$ cat src/rtl/mem_port_arbiter.sv
// mem_port_arbiter
// Lets the pipeline's IF stage (instruction fetch) and MEM stage (load/store)
// share one single-port RAM. Each access is granted in IDLE. It then waits
// RD_LAT cycles in WAIT and is acknowledged with a one-cycle pulse in DONE.
// MEM normally wins a collision. After STARVE_MAX consecutive MEM grants while
// a fetch is waiting, IF is forced to win.
//
// Ports
//   clk, rst              clock; synchronous active-high reset
//   if_req/if_addr        fetch request (level) and PC
//   if_ack/if_rdata       fetch done pulse; instruction held until next fetch ack
//   if_stall              if_req & ~if_ack, freezes PC / IF-ID
//   mem_re/mem_we         load / store request (level)
//   mem_addr/mem_wdata    load/store address and store data
//   mem_ack/mem_rdata     load/store done pulse; load data held until next load
//   ram_addr/ram_data     registered RAM address / write data
//   ram_wren              registered RAM write enable (one cycle per store)
//   ram_q                 RAM read data
//   busy                  arbiter is not in IDLE
//   proto_err             sticky: load and store requested together at a grant
//
// Optional feature macro: MEM_PORT_ARB_PERF_EN. It adds the perf_conflict
// and perf_if_wait saturating event counters.

module mem_port_arbiter #(
    parameter int ADDR_W     = 16,
    parameter int DATA_W     = 16,
    parameter int RD_LAT     = 1,
    parameter int STARVE_MAX = 4
) (
    input  logic              clk,
    input  logic              rst,
    input  logic              if_req,
    input  logic [ADDR_W-1:0] if_addr,
    output logic              if_ack,
    output logic [DATA_W-1:0] if_rdata,
    output logic              if_stall,
    input  logic              mem_re,
    input  logic              mem_we,
    input  logic [ADDR_W-1:0] mem_addr,
    input  logic [DATA_W-1:0] mem_wdata,
    output logic              mem_ack,
    output logic [DATA_W-1:0] mem_rdata,
    output logic [ADDR_W-1:0] ram_addr,
    output logic [DATA_W-1:0] ram_data,
    output logic              ram_wren,
    input  logic [DATA_W-1:0] ram_q,
`ifdef MEM_PORT_ARB_PERF_EN
    output logic [15:0]       perf_conflict,
    output logic [15:0]       perf_if_wait,
`endif
    output logic              busy,
    output logic              proto_err
);

    localparam int              SC_W         = $clog2(STARVE_MAX + 1);
    localparam logic [1:0]      RD_LAT_C     = 2'(RD_LAT);
    localparam logic [SC_W-1:0] STARVE_MAX_C = SC_W'(STARVE_MAX);

    typedef enum logic [1:0] {
        ST_IDLE = 2'd0,
        ST_WAIT = 2'd1,
        ST_DONE = 2'd2
    } state_t;

    state_t            state_r;
    state_t            state_next_s;
    logic [1:0]        cnt_r;
    logic [SC_W-1:0]   starve_cnt_r;
    logic              owner_mem_r;   // 1: MEM owns the current access
    logic              owner_rd_r;    // 1: current access is a read
    logic              any_mem_s;
    logic              grant_if_s;
    logic              grant_mem_s;
    logic              last_wait_s;
    logic              if_ack_r;
    logic              mem_ack_r;
    logic [DATA_W-1:0] if_rdata_r;
    logic [DATA_W-1:0] mem_rdata_r;
    logic [ADDR_W-1:0] ram_addr_r;
    logic [DATA_W-1:0] ram_data_r;
    logic              ram_wren_r;
    logic              proto_err_r;

    // Grant decode: MEM wins unless IF has waited through STARVE_MAX MEM grants
    always_comb begin
        any_mem_s   = mem_re | mem_we;
        grant_if_s  = 1'b0;
        grant_mem_s = 1'b0;
        if (state_r == ST_IDLE) begin
            grant_if_s  = if_req & (~any_mem_s | (starve_cnt_r == STARVE_MAX_C));
            grant_mem_s = any_mem_s & ~grant_if_s;
        end else begin
            grant_if_s  = 1'b0;
            grant_mem_s = 1'b0;
        end
        last_wait_s = (state_r == ST_WAIT) && (cnt_r == 2'd1);
    end

    // Next-state logic for the IDLE -> WAIT -> DONE access sequence
    always_comb begin
        state_next_s = state_r;
        case (state_r)
            ST_IDLE: begin
                if (grant_if_s || grant_mem_s) begin
                    state_next_s = ST_WAIT;
                end else begin
                    state_next_s = ST_IDLE;
                end
            end
            ST_WAIT: begin
                if (last_wait_s) begin
                    state_next_s = ST_DONE;
                end else begin
                    state_next_s = ST_WAIT;
                end
            end
            ST_DONE: state_next_s = ST_IDLE;
            default: state_next_s = ST_IDLE;
        endcase
    end

    // State register
    always_ff @(posedge clk) begin
        if (rst) begin
            state_r <= ST_IDLE;
        end else begin
            state_r <= state_next_s;
        end
    end

    // Access datapath: grant capture, write pulse, wait counter, read capture, acks
    always_ff @(posedge clk) begin
        if (rst) begin
            cnt_r       <= 2'd0;
            owner_mem_r <= 1'b0;
            owner_rd_r  <= 1'b0;
            if_ack_r    <= 1'b0;
            mem_ack_r   <= 1'b0;
            if_rdata_r  <= '0;
            mem_rdata_r <= '0;
            ram_addr_r  <= '0;
            ram_data_r  <= '0;
            ram_wren_r  <= 1'b0;
            proto_err_r <= 1'b0;
        end else begin
            // Acks and the write enable are single-cycle pulses.
            if_ack_r   <= 1'b0;
            mem_ack_r  <= 1'b0;
            ram_wren_r <= 1'b0;
            case (state_r)
                ST_IDLE: begin
                    if (grant_if_s) begin
                        owner_mem_r <= 1'b0;
                        owner_rd_r  <= 1'b1;
                        ram_addr_r  <= if_addr;
                        cnt_r       <= RD_LAT_C;
                    end else if (grant_mem_s) begin
                        owner_mem_r <= 1'b1;
                        ram_addr_r  <= mem_addr;
                        cnt_r       <= RD_LAT_C;
                        if (mem_we) begin
                            // A simultaneous load+store is performed as a store.
                            owner_rd_r <= 1'b0;
                            ram_data_r <= mem_wdata;
                            ram_wren_r <= 1'b1;
                            if (mem_re) begin
                                proto_err_r <= 1'b1;
                            end
                        end else begin
                            owner_rd_r <= 1'b1;
                        end
                    end
                end
                ST_WAIT: begin
                    cnt_r <= cnt_r - 2'd1;
                    if (last_wait_s) begin
                        if (owner_mem_r) begin
                            mem_ack_r <= 1'b1;
                            if (owner_rd_r) begin
                                mem_rdata_r <= ram_q;
                            end
                        end else begin
                            if_ack_r   <= 1'b1;
                            if_rdata_r <= ram_q;
                        end
                    end
                end
                ST_DONE: begin
                    cnt_r <= 2'd0;
                end
                default: begin
                    cnt_r <= 2'd0;
                end
            endcase
        end
    end

    // Starvation counter: consecutive MEM grants taken while a fetch waits
    always_ff @(posedge clk) begin
        if (rst) begin
            starve_cnt_r <= '0;
        end else if (state_r == ST_IDLE) begin
            if (grant_if_s || !if_req) begin
                starve_cnt_r <= '0;
            end else if (grant_mem_s && (starve_cnt_r != STARVE_MAX_C)) begin
                starve_cnt_r <= starve_cnt_r + SC_W'(1);
            end
        end
    end

`ifdef MEM_PORT_ARB_PERF_EN
    logic [15:0] perf_conflict_r;
    logic [15:0] perf_if_wait_r;

    // Saturating event counters for arbitration conflicts and fetch stall cycles
    always_ff @(posedge clk) begin
        if (rst) begin
            perf_conflict_r <= 16'h0000;
            perf_if_wait_r  <= 16'h0000;
        end else begin
            if ((state_r == ST_IDLE) && if_req && any_mem_s && (perf_conflict_r != 16'hFFFF)) begin
                perf_conflict_r <= perf_conflict_r + 16'h0001;
            end
            if (if_stall && (perf_if_wait_r != 16'hFFFF)) begin
                perf_if_wait_r <= perf_if_wait_r + 16'h0001;
            end
        end
    end

    assign perf_conflict = perf_conflict_r;
    assign perf_if_wait  = perf_if_wait_r;
`endif

    assign if_ack    = if_ack_r;
    assign mem_ack   = mem_ack_r;
    assign if_rdata  = if_rdata_r;
    assign mem_rdata = mem_rdata_r;
    assign ram_addr  = ram_addr_r;
    assign ram_data  = ram_data_r;
    assign ram_wren  = ram_wren_r;
    assign proto_err = proto_err_r;
    assign if_stall  = if_req & ~if_ack_r;
    assign busy      = (state_r != ST_IDLE);

endmodule
$ cat config.mk
export PLATFORM = asap7
export DESIGN_NAME = mem_port_arbiter
export DESIGN_NICKNAME = d
export VERILOG_FILES = /design/src/rtl/mem_port_arbiter.sv
export SDC_FILE = /design/constraint.sdc
export NUM_CORES = 1
export LEC_CHECK = 0
export BUFFER_PORTS_ARGS = -buffer_cell BUFx2_ASAP7_75t_R
export CORE_MARGIN = 2
export CORE_UTILIZATION = 51
export CORNER = TC
export CTS_CLUSTER_SIZE = 14
export DETAILED_ROUTE_END_ITERATION = 12
export PLACE_DENSITY = 0.88
export SYNTH_ARGS = -nofsm -noshare
export SYNTH_HDL_FRONTEND = slang
export SYNTH_SLANG_ARGS = --single-unit
$ cat constraint.sdc
# times in ps, capacitances in fF
create_clock -name clk -period 320 [get_ports clk]
set_input_delay 16 -clock clk [delete_from_list [all_inputs] [get_ports clk]]
set_output_delay 16 -clock clk [all_outputs]
set_load 2 [all_outputs]
=== Yosys cells after proc, flatten, opt, wreduce, memory -nomap -nowiden ===
Cells that the tools add are included.
Widths: inputs -> output; s select.

* Bits in registers: 77
* Output and inout bits: 70

* Add/sub/neg operators: 2
* Equal/unequal tests: 5
* Multiplexer cells: 20
* Bitwise gates (word level): 14
* Reductions and logical operators: 17

{| class="wikitable"
|+ Operators by type and width
! cell !! count
|-
| $mux 16 || 2
|-
| $mux 1 || 11
|-
| $not 1->1 || 9
|-
| $pmux 2 s2 || 2
|-
| $reduce_and 4->1 || 2
|-
| $mux 2 || 3
|-
| $mux 3 || 2
|-
| $ne 3x3->1 const B || 2
|-
| $reduce_bool 2->1 || 3
|-
| $reduce_and 5->1 || 1
|-
| $eq 2x1->1 const B || 2
|-
| $reduce_and 2->1 || 2
|-
| $reduce_or 4->1 || 1
|-
| $add 3x1->3 const B || 1
|-
| $and 1x1->1 || 3
|-
| $eq 3x3->1 const B || 1
|-
| $reduce_and 3->1 || 1
|-
| $reduce_or 3->1 || 1
|-
| $logic_and 1x1->1 || 2
|-
| $logic_not 2->1 || 1
|-
| $logic_or 1x1->1 || 2
|-
| $or 1x1->1 || 2
|-
| $sub 2x1->2 const B || 1
|-
| $logic_not 1->1 || 1
|}

=== Logic depth before layout (Yosys ltp) ===
Gate-level depths: netlist of run 1.

* Depth after elaboration: 10
* Depth in mapped cells: 6

=== Worst setup path before layout of run 1 ===
Ideal clock, no wire load.

* Kind: reg-to-reg
* Start: reg state_r[1]
* End: reg if_rdata_r[7], in the netlist if_rdata[7]
* Arrival: 222.7 ps
* Data required time: 299.9 ps
* Path slack: 77.1 ps
* Stages on the path, launching flop included: 7
* Path buffers: 2
* Path through: DFFHQNx1 INVx1 OR5x1 BUFx3 BUFx4f NAND2x1 OA211x2

* Longest elaborated chain between the ends: 3

{| class="wikitable"
|+ RTL lines
! item !! RTL line !! text
|-
| start: declaration || 66 || <nowiki>state_t state_r;</nowiki>
|-
| start signal: assignment || 128 || <nowiki>state_r <= state_next_s;</nowiki>
|-
| $eq 2x1->1 * || 97, 151 ||
|-
| $logic_and 1x1->1 || 97 || <nowiki>last_wait_s = (state_r == ST_WAIT) && (cnt_r == 2'd1);</nowiki>
|-
| $reduce_and 3->1 (no source line) * || -- ||
|-
| end signal: assignment || 185 || <nowiki>if_rdata_r <= ram_q;</nowiki>
|-
| end: declaration || 78 || <nowiki>logic [DATA_W-1:0] if_rdata_r;</nowiki>
|}

Every way passes the cells marked *; elsewhere a longest branch is shown, timed or not.
A chain may end at the register's enable or synchronous reset.

=== Worst setup path after layout of run 1 ===
* Start: reg state_r[0]
* End: reg ram_addr_r[9], in the netlist ram_addr[9]

* Longest elaborated chain between the ends: 4
* Elaborated cells on any way between the ends: 6
* Classes of those cells: 3 x mux; 3 x reduce/logical

{| class="wikitable"
|+ RTL lines
! item !! RTL line !! text
|-
| $logic_not 2->1 * || 90, 151 ||
|-
| $mux 1 || 90 || <nowiki>if (state_r == ST_IDLE) begin</nowiki>
|-
| $reduce_bool 2->1 (no source line) || -- ||
|-
| $reduce_and 2->1 (no source line) || -- ||
|-
| end signal: assignment || 156 || <nowiki>ram_addr_r <= if_addr;</nowiki>
|-
| end signal: assignment || 160 || <nowiki>ram_addr_r <= mem_addr;</nowiki>
|-
| end: declaration || 80 || <nowiki>logic [ADDR_W-1:0] ram_addr_r;</nowiki>
|}

Marks and branches as above.

==> impl_metrics.toml, run 1 <==
[yosys]
syn_inst = 377
synth-seq-area-share_pct = 45.3
synth_top_area_cell = "DFFHQNx1"
synth_cell_types = 29
syn-num-nets = 446
ys_top_cells_by_area = "DFFHQNx1 (45%), OA211x2 (16%), NAND2x1 (8.7%)"
yosysWarningCount = 1
synth_top_area_share_pct = 45.3
ys_ff_latch = 77
synth_area_um2 = 49.5
synth_area_per_cell_um2 = 0.131

[placed_design]
gp_congestion = 0.576
placed_area_um2 = 59.3
dpl.hpwl_um = 921
portBuffers = 138

[clocking]
htreeDepth = 3
cts_root_buffer = "BUFx2"
cts_buffer_depth = 2
clkLatencyLatePin_ps = 65
cts_tree = "built"
path_clk_slew_ps = 40
cts_sinks = 77
cts-buffers-inserted = 9

[floorplan]
rows = 35
start_util_pct = 53.6
core_area_um2 = 92.4
dieWidth_um = 13.9
die_area_um2 = 192
io-pin-count = 139
die_h_um = 13.9

[worst_setup_path]
crit_type = "reg -> reg"
critPathMaxStageDelay_ps = 92
end_kind = "flop"
crit_chain = "OA211x2, NOR2x1, AO221x1, OA211x2, BUFx2"
path_common_cell = "OA211x2"
start_kind = "flop"
worstPathMaxFanout = 33
slowest_stage = "OA211x2"
reg2reg_depth = 5
required_ps = 385
cp_num_buf_inv = 1
cp_num_cells = 5
critPathTopFamily = "compound AO/OA/AOI/OAI gates"
cp.arrival_ps = 366

[sta]
fin_tns_setup_ps = 0
worstMarginPinSlew_ps = 151
finalMaxSlewViolations = 0
post-route-period-util_pct = 94.1
max_slew_margin_pct = 52.9
grt_setup_unrepaired = "no"
setup_viol = 0
period_minus_slack_ps = 301
max_freq_mhz = 3320
final-hold-violation-count = 0
fin_skew_ps = 5.98

[power]
p_per_area_nw_per_um2 = 10900
peakVddDrop_v = 0.00528
leakagePower_nw = 63.0

[layout]
final_area_um2 = 69.9
layout_common_cells = "BUFx2 (263), INVx1 (79), DFFHQNx1 (77), OA211x2 (67), NAND2x1 (49)"
antenna_cells = 0
synthToLayoutAreaGrowth_pct = 41.1
layout.nets = 688
fill_cells = 427
layout-drive-gt1-share_pct = 57.7
final_common_cell = "BUFx2"

[global_route]
grt_pass1_vias = 4197
grt_pass1_wl_um = 2100
gr-total-overflow = 0
grt_max_degree = 36
grt.total_usage_pct = 8.39

[detailed_routing]
routed_wl_um = 1390
vias = 4385
drc = 0
via_per_inst = 6.32
drt_iter0_markers = 106
post_drt_wl_per_cell_um = 2.00
dr.pass1.iters = 4
ant_nets = 0

[min_path]
hold_path.class = "in -> reg"
hold-path-cell-count = 3

[job]
drv_cap = 0

[outcome]
status = "complete, no violations"
## sequential cells by signal, indices dropped and copies added, names as in the netlist, 2 cells and up
name	count
ram_addr	16
ram_data	16
state_r	2
starve_cnt_r	3
mem_rdata	16
cnt_r	2
if_rdata	16
## worst reg2reg max path: stages, from the launching register on
cell      delay (ps)
DFFHQNx1          82
OA211x2           92
NOR2x1            37
AO221x1           35
OA211x2           36
BUFx2             20
## power breakdown
part / internal [W] / switching (W) / total (W)
Combinational: 0.000103 / 0.0000923 / 0.000195
Sequential: 0.000321 / 0.0000204 / 0.000342
Clock: 0.000122 / 0.000103 / 0.000225
Total: 0.000547 / 0.000215 / 0.000762
## synth_stat cells
master    instances
OR3x1             1
OA21x2            5
AOI211x1          2
BUFx3             9
BUFx6f            6
DFFHQNx1         77
NOR2x1           24
AND2x4            1
AO221x1          17
AO21x1            3
BUFx5             1
BUFx4f            3
AO31x2            1
NAND2x2           1
AND5x1            2
AND3x1            4
XOR2x2            1
OR4x1             1
NAND3x1           2
OR5x1             2
AO32x1            1
BUFx2            10
INVx2             1
BUFx12f           1
INVx1            79
OA211x2          67
NAND2x1          49
AND2x2            5
OR2x2             1
## cell families after synthesis
group           after synthesis  share of synthesized area, %
simple gates                 93                          17.2
flops                        77                          45.3
compound gates               96                          23.7
xor+xnor                      1                         0.324
buf+inv                     110                          13.4
## layer usage
| metal | wire length [um] | vias to the layer above | part of all wire [%] | track usage [%] |
|---|---|---|---|---|
| M1 | - | 1731 | - | - |
| M2 | 455 | 2223 | 33 | 16.4 |
| M3 | 658 | 317 | 47 | 16.7 |
| M4 | 128 | 112 | 9.2 | 2.66 |
| M5 | 144 | 2 | 10 | 5.38 |
| M6 | 0 | 0 | 0 | 0 |
| M7 | 0 | - | 0 | 0 |
## stage by stage
stage,utilization (%),total power [W],hold WS [ps],setup WS (ps),instances
finish,75.7,0.000762,4.92,18.9,694
detailed placement,64.2,0.000521,50.3,46.9,563
CTS,75.1,0.000759,0.206,25.5,687
global placement,64.2,0.000518,50.6,54.5,563
floorplan,-,0.000481,35.4,77.1,377
global route,75.7,0.000785,0.184,10.7,694
## final cells by class
class	instances	area (um^2)	area share, %
inverters	80	3.51	5.03
well taps	70	2.04	2.92
clock inverters	2	0.175	0.250
repair buffers	261	19.3	27.5
flip-flops and latches	77	22.5	32.1
clock buffers	14	2.01	2.88
multi-input cells	190	20.5	29.3
## repair_timing
item                      in CTS  in global routing
gates resized for setup        0                  0
hold endpoints to repair      72                  7
hold buffers                 108                  7
setup buffers                  0                  0
## path summary, 6_finish.rpt
kind	startpoint	endpoint	slack (ps)
worst min register to register	owner_mem_r	mem_ack	61
worst max register to register	state_r[0]	ram_addr[9]	19
worst min-delay path	mem_addr[14]	ram_addr[14]	5
worst max-delay path	state_r[0]	ram_addr[9]	19
Power figures use the tool's default switching activity.
==> inputs of run 2 (changes only) <==
PLACE_DENSITY = not set   (was 0.88)
PLACE_DENSITY_LB_ADDON = 0.08   (was not set)
==> impl_metrics.toml, run 2 (synthesis results as in run 1) <==
[outcome]
status = "complete, no violations"

[floorplan]
core_area_um2 = 92.4
start_util_pct = 53.6
rows = 35
die_area_um2 = 192
dieWidth_um = 13.9
die_h_um = 13.9
io-pin-count = 139

[clocking]
htreeDepth = 3
cts-buffers-inserted = 9
clkLatencyLatePin_ps = 65
cts_buffer_depth = 2
path_clk_slew_ps = 38
cts_sinks = 77
cts_root_buffer = "BUFx2"
cts_tree = "built"

[detailed_routing]
drc = 0
ant_nets = 0
via_per_inst = 6.11
drt_iter0_markers = 122
routed_wl_um = 1240
dr.pass1.iters = 4
post_drt_wl_per_cell_um = 1.79
vias = 4235

[worst_setup_path]
required_ps = 373
ff2ff_setup_slack_ps = 32
crit_type = "reg -> reg"
cp.arrival_ps = 341
worstPathMaxFanout = 33
start_kind = "flop"
end_kind = "flop"

[placed_design]
portBuffers = 138
gp_congestion = 0.552
dpl.hpwl_um = 859

[sta]
max_slew_margin_pct = 66.3
fin_skew_ps = 6.44
finalMaxSlewViolations = 0
period_minus_slack_ps = 288
setup_viol = 0
hold_slack_ps = 4.23
grt_setup_unrepaired = "no"
max_freq_mhz = 3470
final-hold-violation-count = 0
post-route-period-util_pct = 90.0
fin_tns_setup_ps = 0
worstMarginPinSlew_ps = 108

[power]
internal_power_w = 0.000520
switchingPower_w = 0.000212
power_frac_comb_pct = 26.1
p_sw_share_pct = 28.9
p_seq_share_pct = 46.8
finalPower_w = 0.000732
peakVddDrop_v = 0.00430
p_per_area_nw_per_um2 = 10500
leakagePower_nw = 62.2
clkPwrFrac_pct = 27.1

[min_path]
hold_path.class = "in -> reg"

[layout]
layout_common_cells = "BUFx2 (263), INVx1 (79), DFFHQNx1 (77), OA211x2 (67), NAND2x1 (49)"
fin_util_pct = 75.3
layout.nets = 687
final_common_cell = "BUFx2"
synthToLayoutAreaGrowth_pct = 40.4
layout-drive-gt1-share_pct = 57.6
antenna_cells = 0

[global_route]
grt.total_usage_pct = 7.73
use_m3_pct = 15.6
m4_usage_pct = 3.33
gr-total-overflow = 0
grt_pass1_vias = 4183
grt_pass1_wl_um = 1980
grt_max_degree = 63
m2_usage_pct = 14.9
busiest_layer = "M3"

[job]
drv_cap = 0
[run 2: cell count changes in the layout (fill, tap and decap cells not counted), sizes merged]
cell  before  now
BUF      275  273
INV       82   83
[run 2: path summary, 6_finish.rpt]
check,cells after the start,from,to
hold / removal,3,mem_addr[12],ram_addr[12]
setup reg to reg,6,state_r[0],ram_addr[4]
hold reg to reg,2,owner_mem_r,mem_ack
setup / recovery,6,state_r[0],ram_addr[4]
[run 2: power by group through the flow]
stage / combinational (W) / sequential (W) / clock (W)
6_report: 0.000191 / 0.000342 / 0.000198
4_1_cts: 0.000191 / 0.000342 / 0.000201
2_1_floorplan: 0.000131 / 0.000350 / 0
5_1_grt: 0.000202 / 0.000344 / 0.000209
3_3_place_gp: 0.000164 / 0.000355 / 0
3_5_place_dp: 0.000165 / 0.000355 / 0
[run 2: through the flow]
step | setup WS (ps) | instance area [um^2] | std cells
2_1_floorplan | 77.1 | 49.5 | 377
3_3_place_gp | 58.6 | 59.2 | 561
3_5_place_dp | 55.5 | 59.2 | 561
4_1_cts | 38.6 | 69.1 | 687
5_1_grt | 22.4 | 69.5 | 693
6_report | 31.9 | 69.5 | 693
[run 2: layout make-up]
class | instances | area [um^2]
Fill cell | 518 | 22.8
Sequential cell | 77 | 22.5
Multi-Input combinational cell | 190 | 20.5
Timing Repair Buffer | 260 | 19.2
Inverter | 80 | 3.51
Tap cell | 70 | 2.04
Clock buffer | 13 | 1.62
Clock inverter | 3 | 0.248
[run 2: repair_timing]
item,4_1_cts,5_1_grt
hold buffers,110,6
setup buffers,0,0
endpoints found under the hold margin,72,6
gates resized for setup,0,0
[run 2: per-layer routing]
layer | wire [um] | vias to the layer above | part of all wire (%)
M1 | - | 1729 | -
M2 | 435 | 2149 | 35
M3 | 590 | 254 | 48
M4 | 116 | 103 | 9.4
M5 | 96 | 0 | 7.7
M6 | 0 | 0 | 0
M7 | 0 | - | 0
[run 2: worst max-delay path, cell delays in order (launching register included)]
cell and delay, ps:
DFFHQNx1 94, OA211x2 61, BUFx6f 31, NOR2x1 16, AO221x1 22, OA211x2 27, BUFx2 18
==> inputs of run 3 (changes only) <==
CORE_MARGIN = 1   (was 2)
==> impl_metrics.toml, run 3 (synthesis results as in run 1) <==
[outcome]
status = "complete, no violations"

[detailed_routing]
dr.pass1.iters = 4
post_drt_wl_per_cell_um = 1.59
drt_iter0_markers = 95
vias = 4277
drc = 0
routed_wl_um = 1120
via_per_inst = 6.11
ant_nets = 0

[worst_setup_path]
timing.rr.start = "state_r[1]"
r2r-end = "ram_addr[12]"
end_kind = "flop"
setup.worst_path.start = "state_r[1]"
reg2reg_depth = 5
required_ps = 385
crit_type = "reg -> reg"
start_kind = "flop"
worstPathMaxFanout = 33
path_common_cell = "OA211x2"
endpoint = "ram_addr[12]"
critPathMaxStageDelay_ps = 91
ff2ff_setup_slack_ps = 25
slowest_stage = "OA211x2"
crit_chain = "OA211x2, NOR2x1, AO221x1, OA211x2, BUFx2"
cp.arrival_ps = 361

[sta]
finalMaxSlewViolations = 0
grt_setup_unrepaired = "no"
final-hold-violation-count = 0
fin_skew_ps = 6.26
period_minus_slack_ps = 295
max_freq_mhz = 3380
setup_viol = 0
worstMarginPinSlew_ps = 150
max_slew_margin_pct = 53.3
post-route-period-util_pct = 92.3
hold_slack_ps = 6.54
setup_ws_ps = 24.5
fin_tns_setup_ps = 0

[global_route]
gr-total-overflow = 0
grt_pass1_vias = 4299
grt_pass1_wl_um = 1820
grt_max_degree = 34
grt.total_usage_pct = 9.87

[floorplan]
start_util_pct = 51.9
rows = 36
io-pin-count = 139
dieWidth_um = 11.9
core_area_um2 = 95.5
die_area_um2 = 141
die_h_um = 11.9

[min_path]
hold_path.class = "in -> reg"

[clocking]
cts_buffer_depth = 2
cts-buffers-inserted = 9
cts_root_buffer = "BUFx2"
postCtsSetupBuffers = 0
cts_tree = "built"
htreeDepth = 3
clkLatencyLatePin_ps = 65
path_clk_slew_ps = 39
ctsResizeCount = 0
cts_sinks = 77

[layout]
antenna_cells = 0
layout.nets = 692
multiInputGateArea_um2 = 20.5
synthToLayoutAreaGrowth_pct = 42.1
layout-drive-gt1-share_pct = 58.0
final_common_cell = "BUFx2"
fill_cells = 490
regArea_um2 = 22.5
final_area_um2 = 70.4
layout_common_cells = "BUFx2 (265), INVx1 (79), DFFHQNx1 (77), OA211x2 (67), NAND2x1 (49)"

[job]
drv_cap = 0

[power]
p_per_area_nw_per_um2 = 11000
leakagePower_nw = 63.6
peakVddDrop_v = 0.00458

[placed_design]
post-place-ws_ps = 57.5
gp_congestion = 0.556
placed_area_um2 = 59.4
portBuffers = 138
dpl.hpwl_um = 729
==> run 3: layout make-up <==
| class | count | share of cell area [%] |
|---|---|---|
| clock buffers | 15 | 3.21 |
| clock inverters | 1 | 0.145 |
| flip-flops and latches | 77 | 31.9 |
| well taps | 72 | 2.98 |
| inverters | 80 | 4.99 |
| multi-input cells | 190 | 29.1 |
| repair buffers | 265 | 27.7 |
==> run 3: power by group <==
group / internal, W / switching, W
registers: 0.000321 / 0.0000192
clock network: 0.000137 / 0.000104
logic: 0.000105 / 0.0000897
==> run 3: worst min path at each step <==
stage	start	to	slack, ps	cells past startpoint
after floorplan	mem_wdata[10]	ram_data[10]	35	1
after global placement	rst	state_r[0]	51	2
after detailed placement	rst	state_r[0]	50	2
after CTS	mem_addr[15]	ram_addr[15]	1	3
after global routing	mem_we	owner_rd_r	2	4
final	mem_we	owner_rd_r	7	4
==> run 3: worst max-delay path: cells and delay by family, from the launching register on <==
kind,cells,cell delay (ps)
flops,1,77
buf+inv,1,21
simple gates,1,26
compound gates,3,162
==> run 3: routing by layer <==
| metal | vias to the layer above | wire length, um | global-route usage [%] |
|---|---|---|---|
| M1 | 1739 | - | - |
| M2 | 2161 | 397 | 20.1 |
| M3 | 283 | 518 | 19.3 |
| M4 | 94 | 117 | 3.98 |
| M5 | 0 | 82 | 5.24 |
| M6 | 0 | 0 | 0 |
| M7 | - | 0 | 0 |
==> run 3: timing repair <==
| item | 4_1_cts | 5_1_grt |
|---|---|---|
| endpoints found under the hold margin | 72 | 1 |
| endpoints found under the setup margin | 0 | 0 |
| hold buffers | 117 | 1 |
==> run 3: stage by stage <==
stage	power, W	std cells	util (%)
after floorplan	0.000481	377	-
after global placement	0.000518	566	62.2
after detailed placement	0.000519	566	62.2
after CTS	0.000776	699	73.6
after global routing	0.000798	700	73.7
final	0.000775	700	73.7
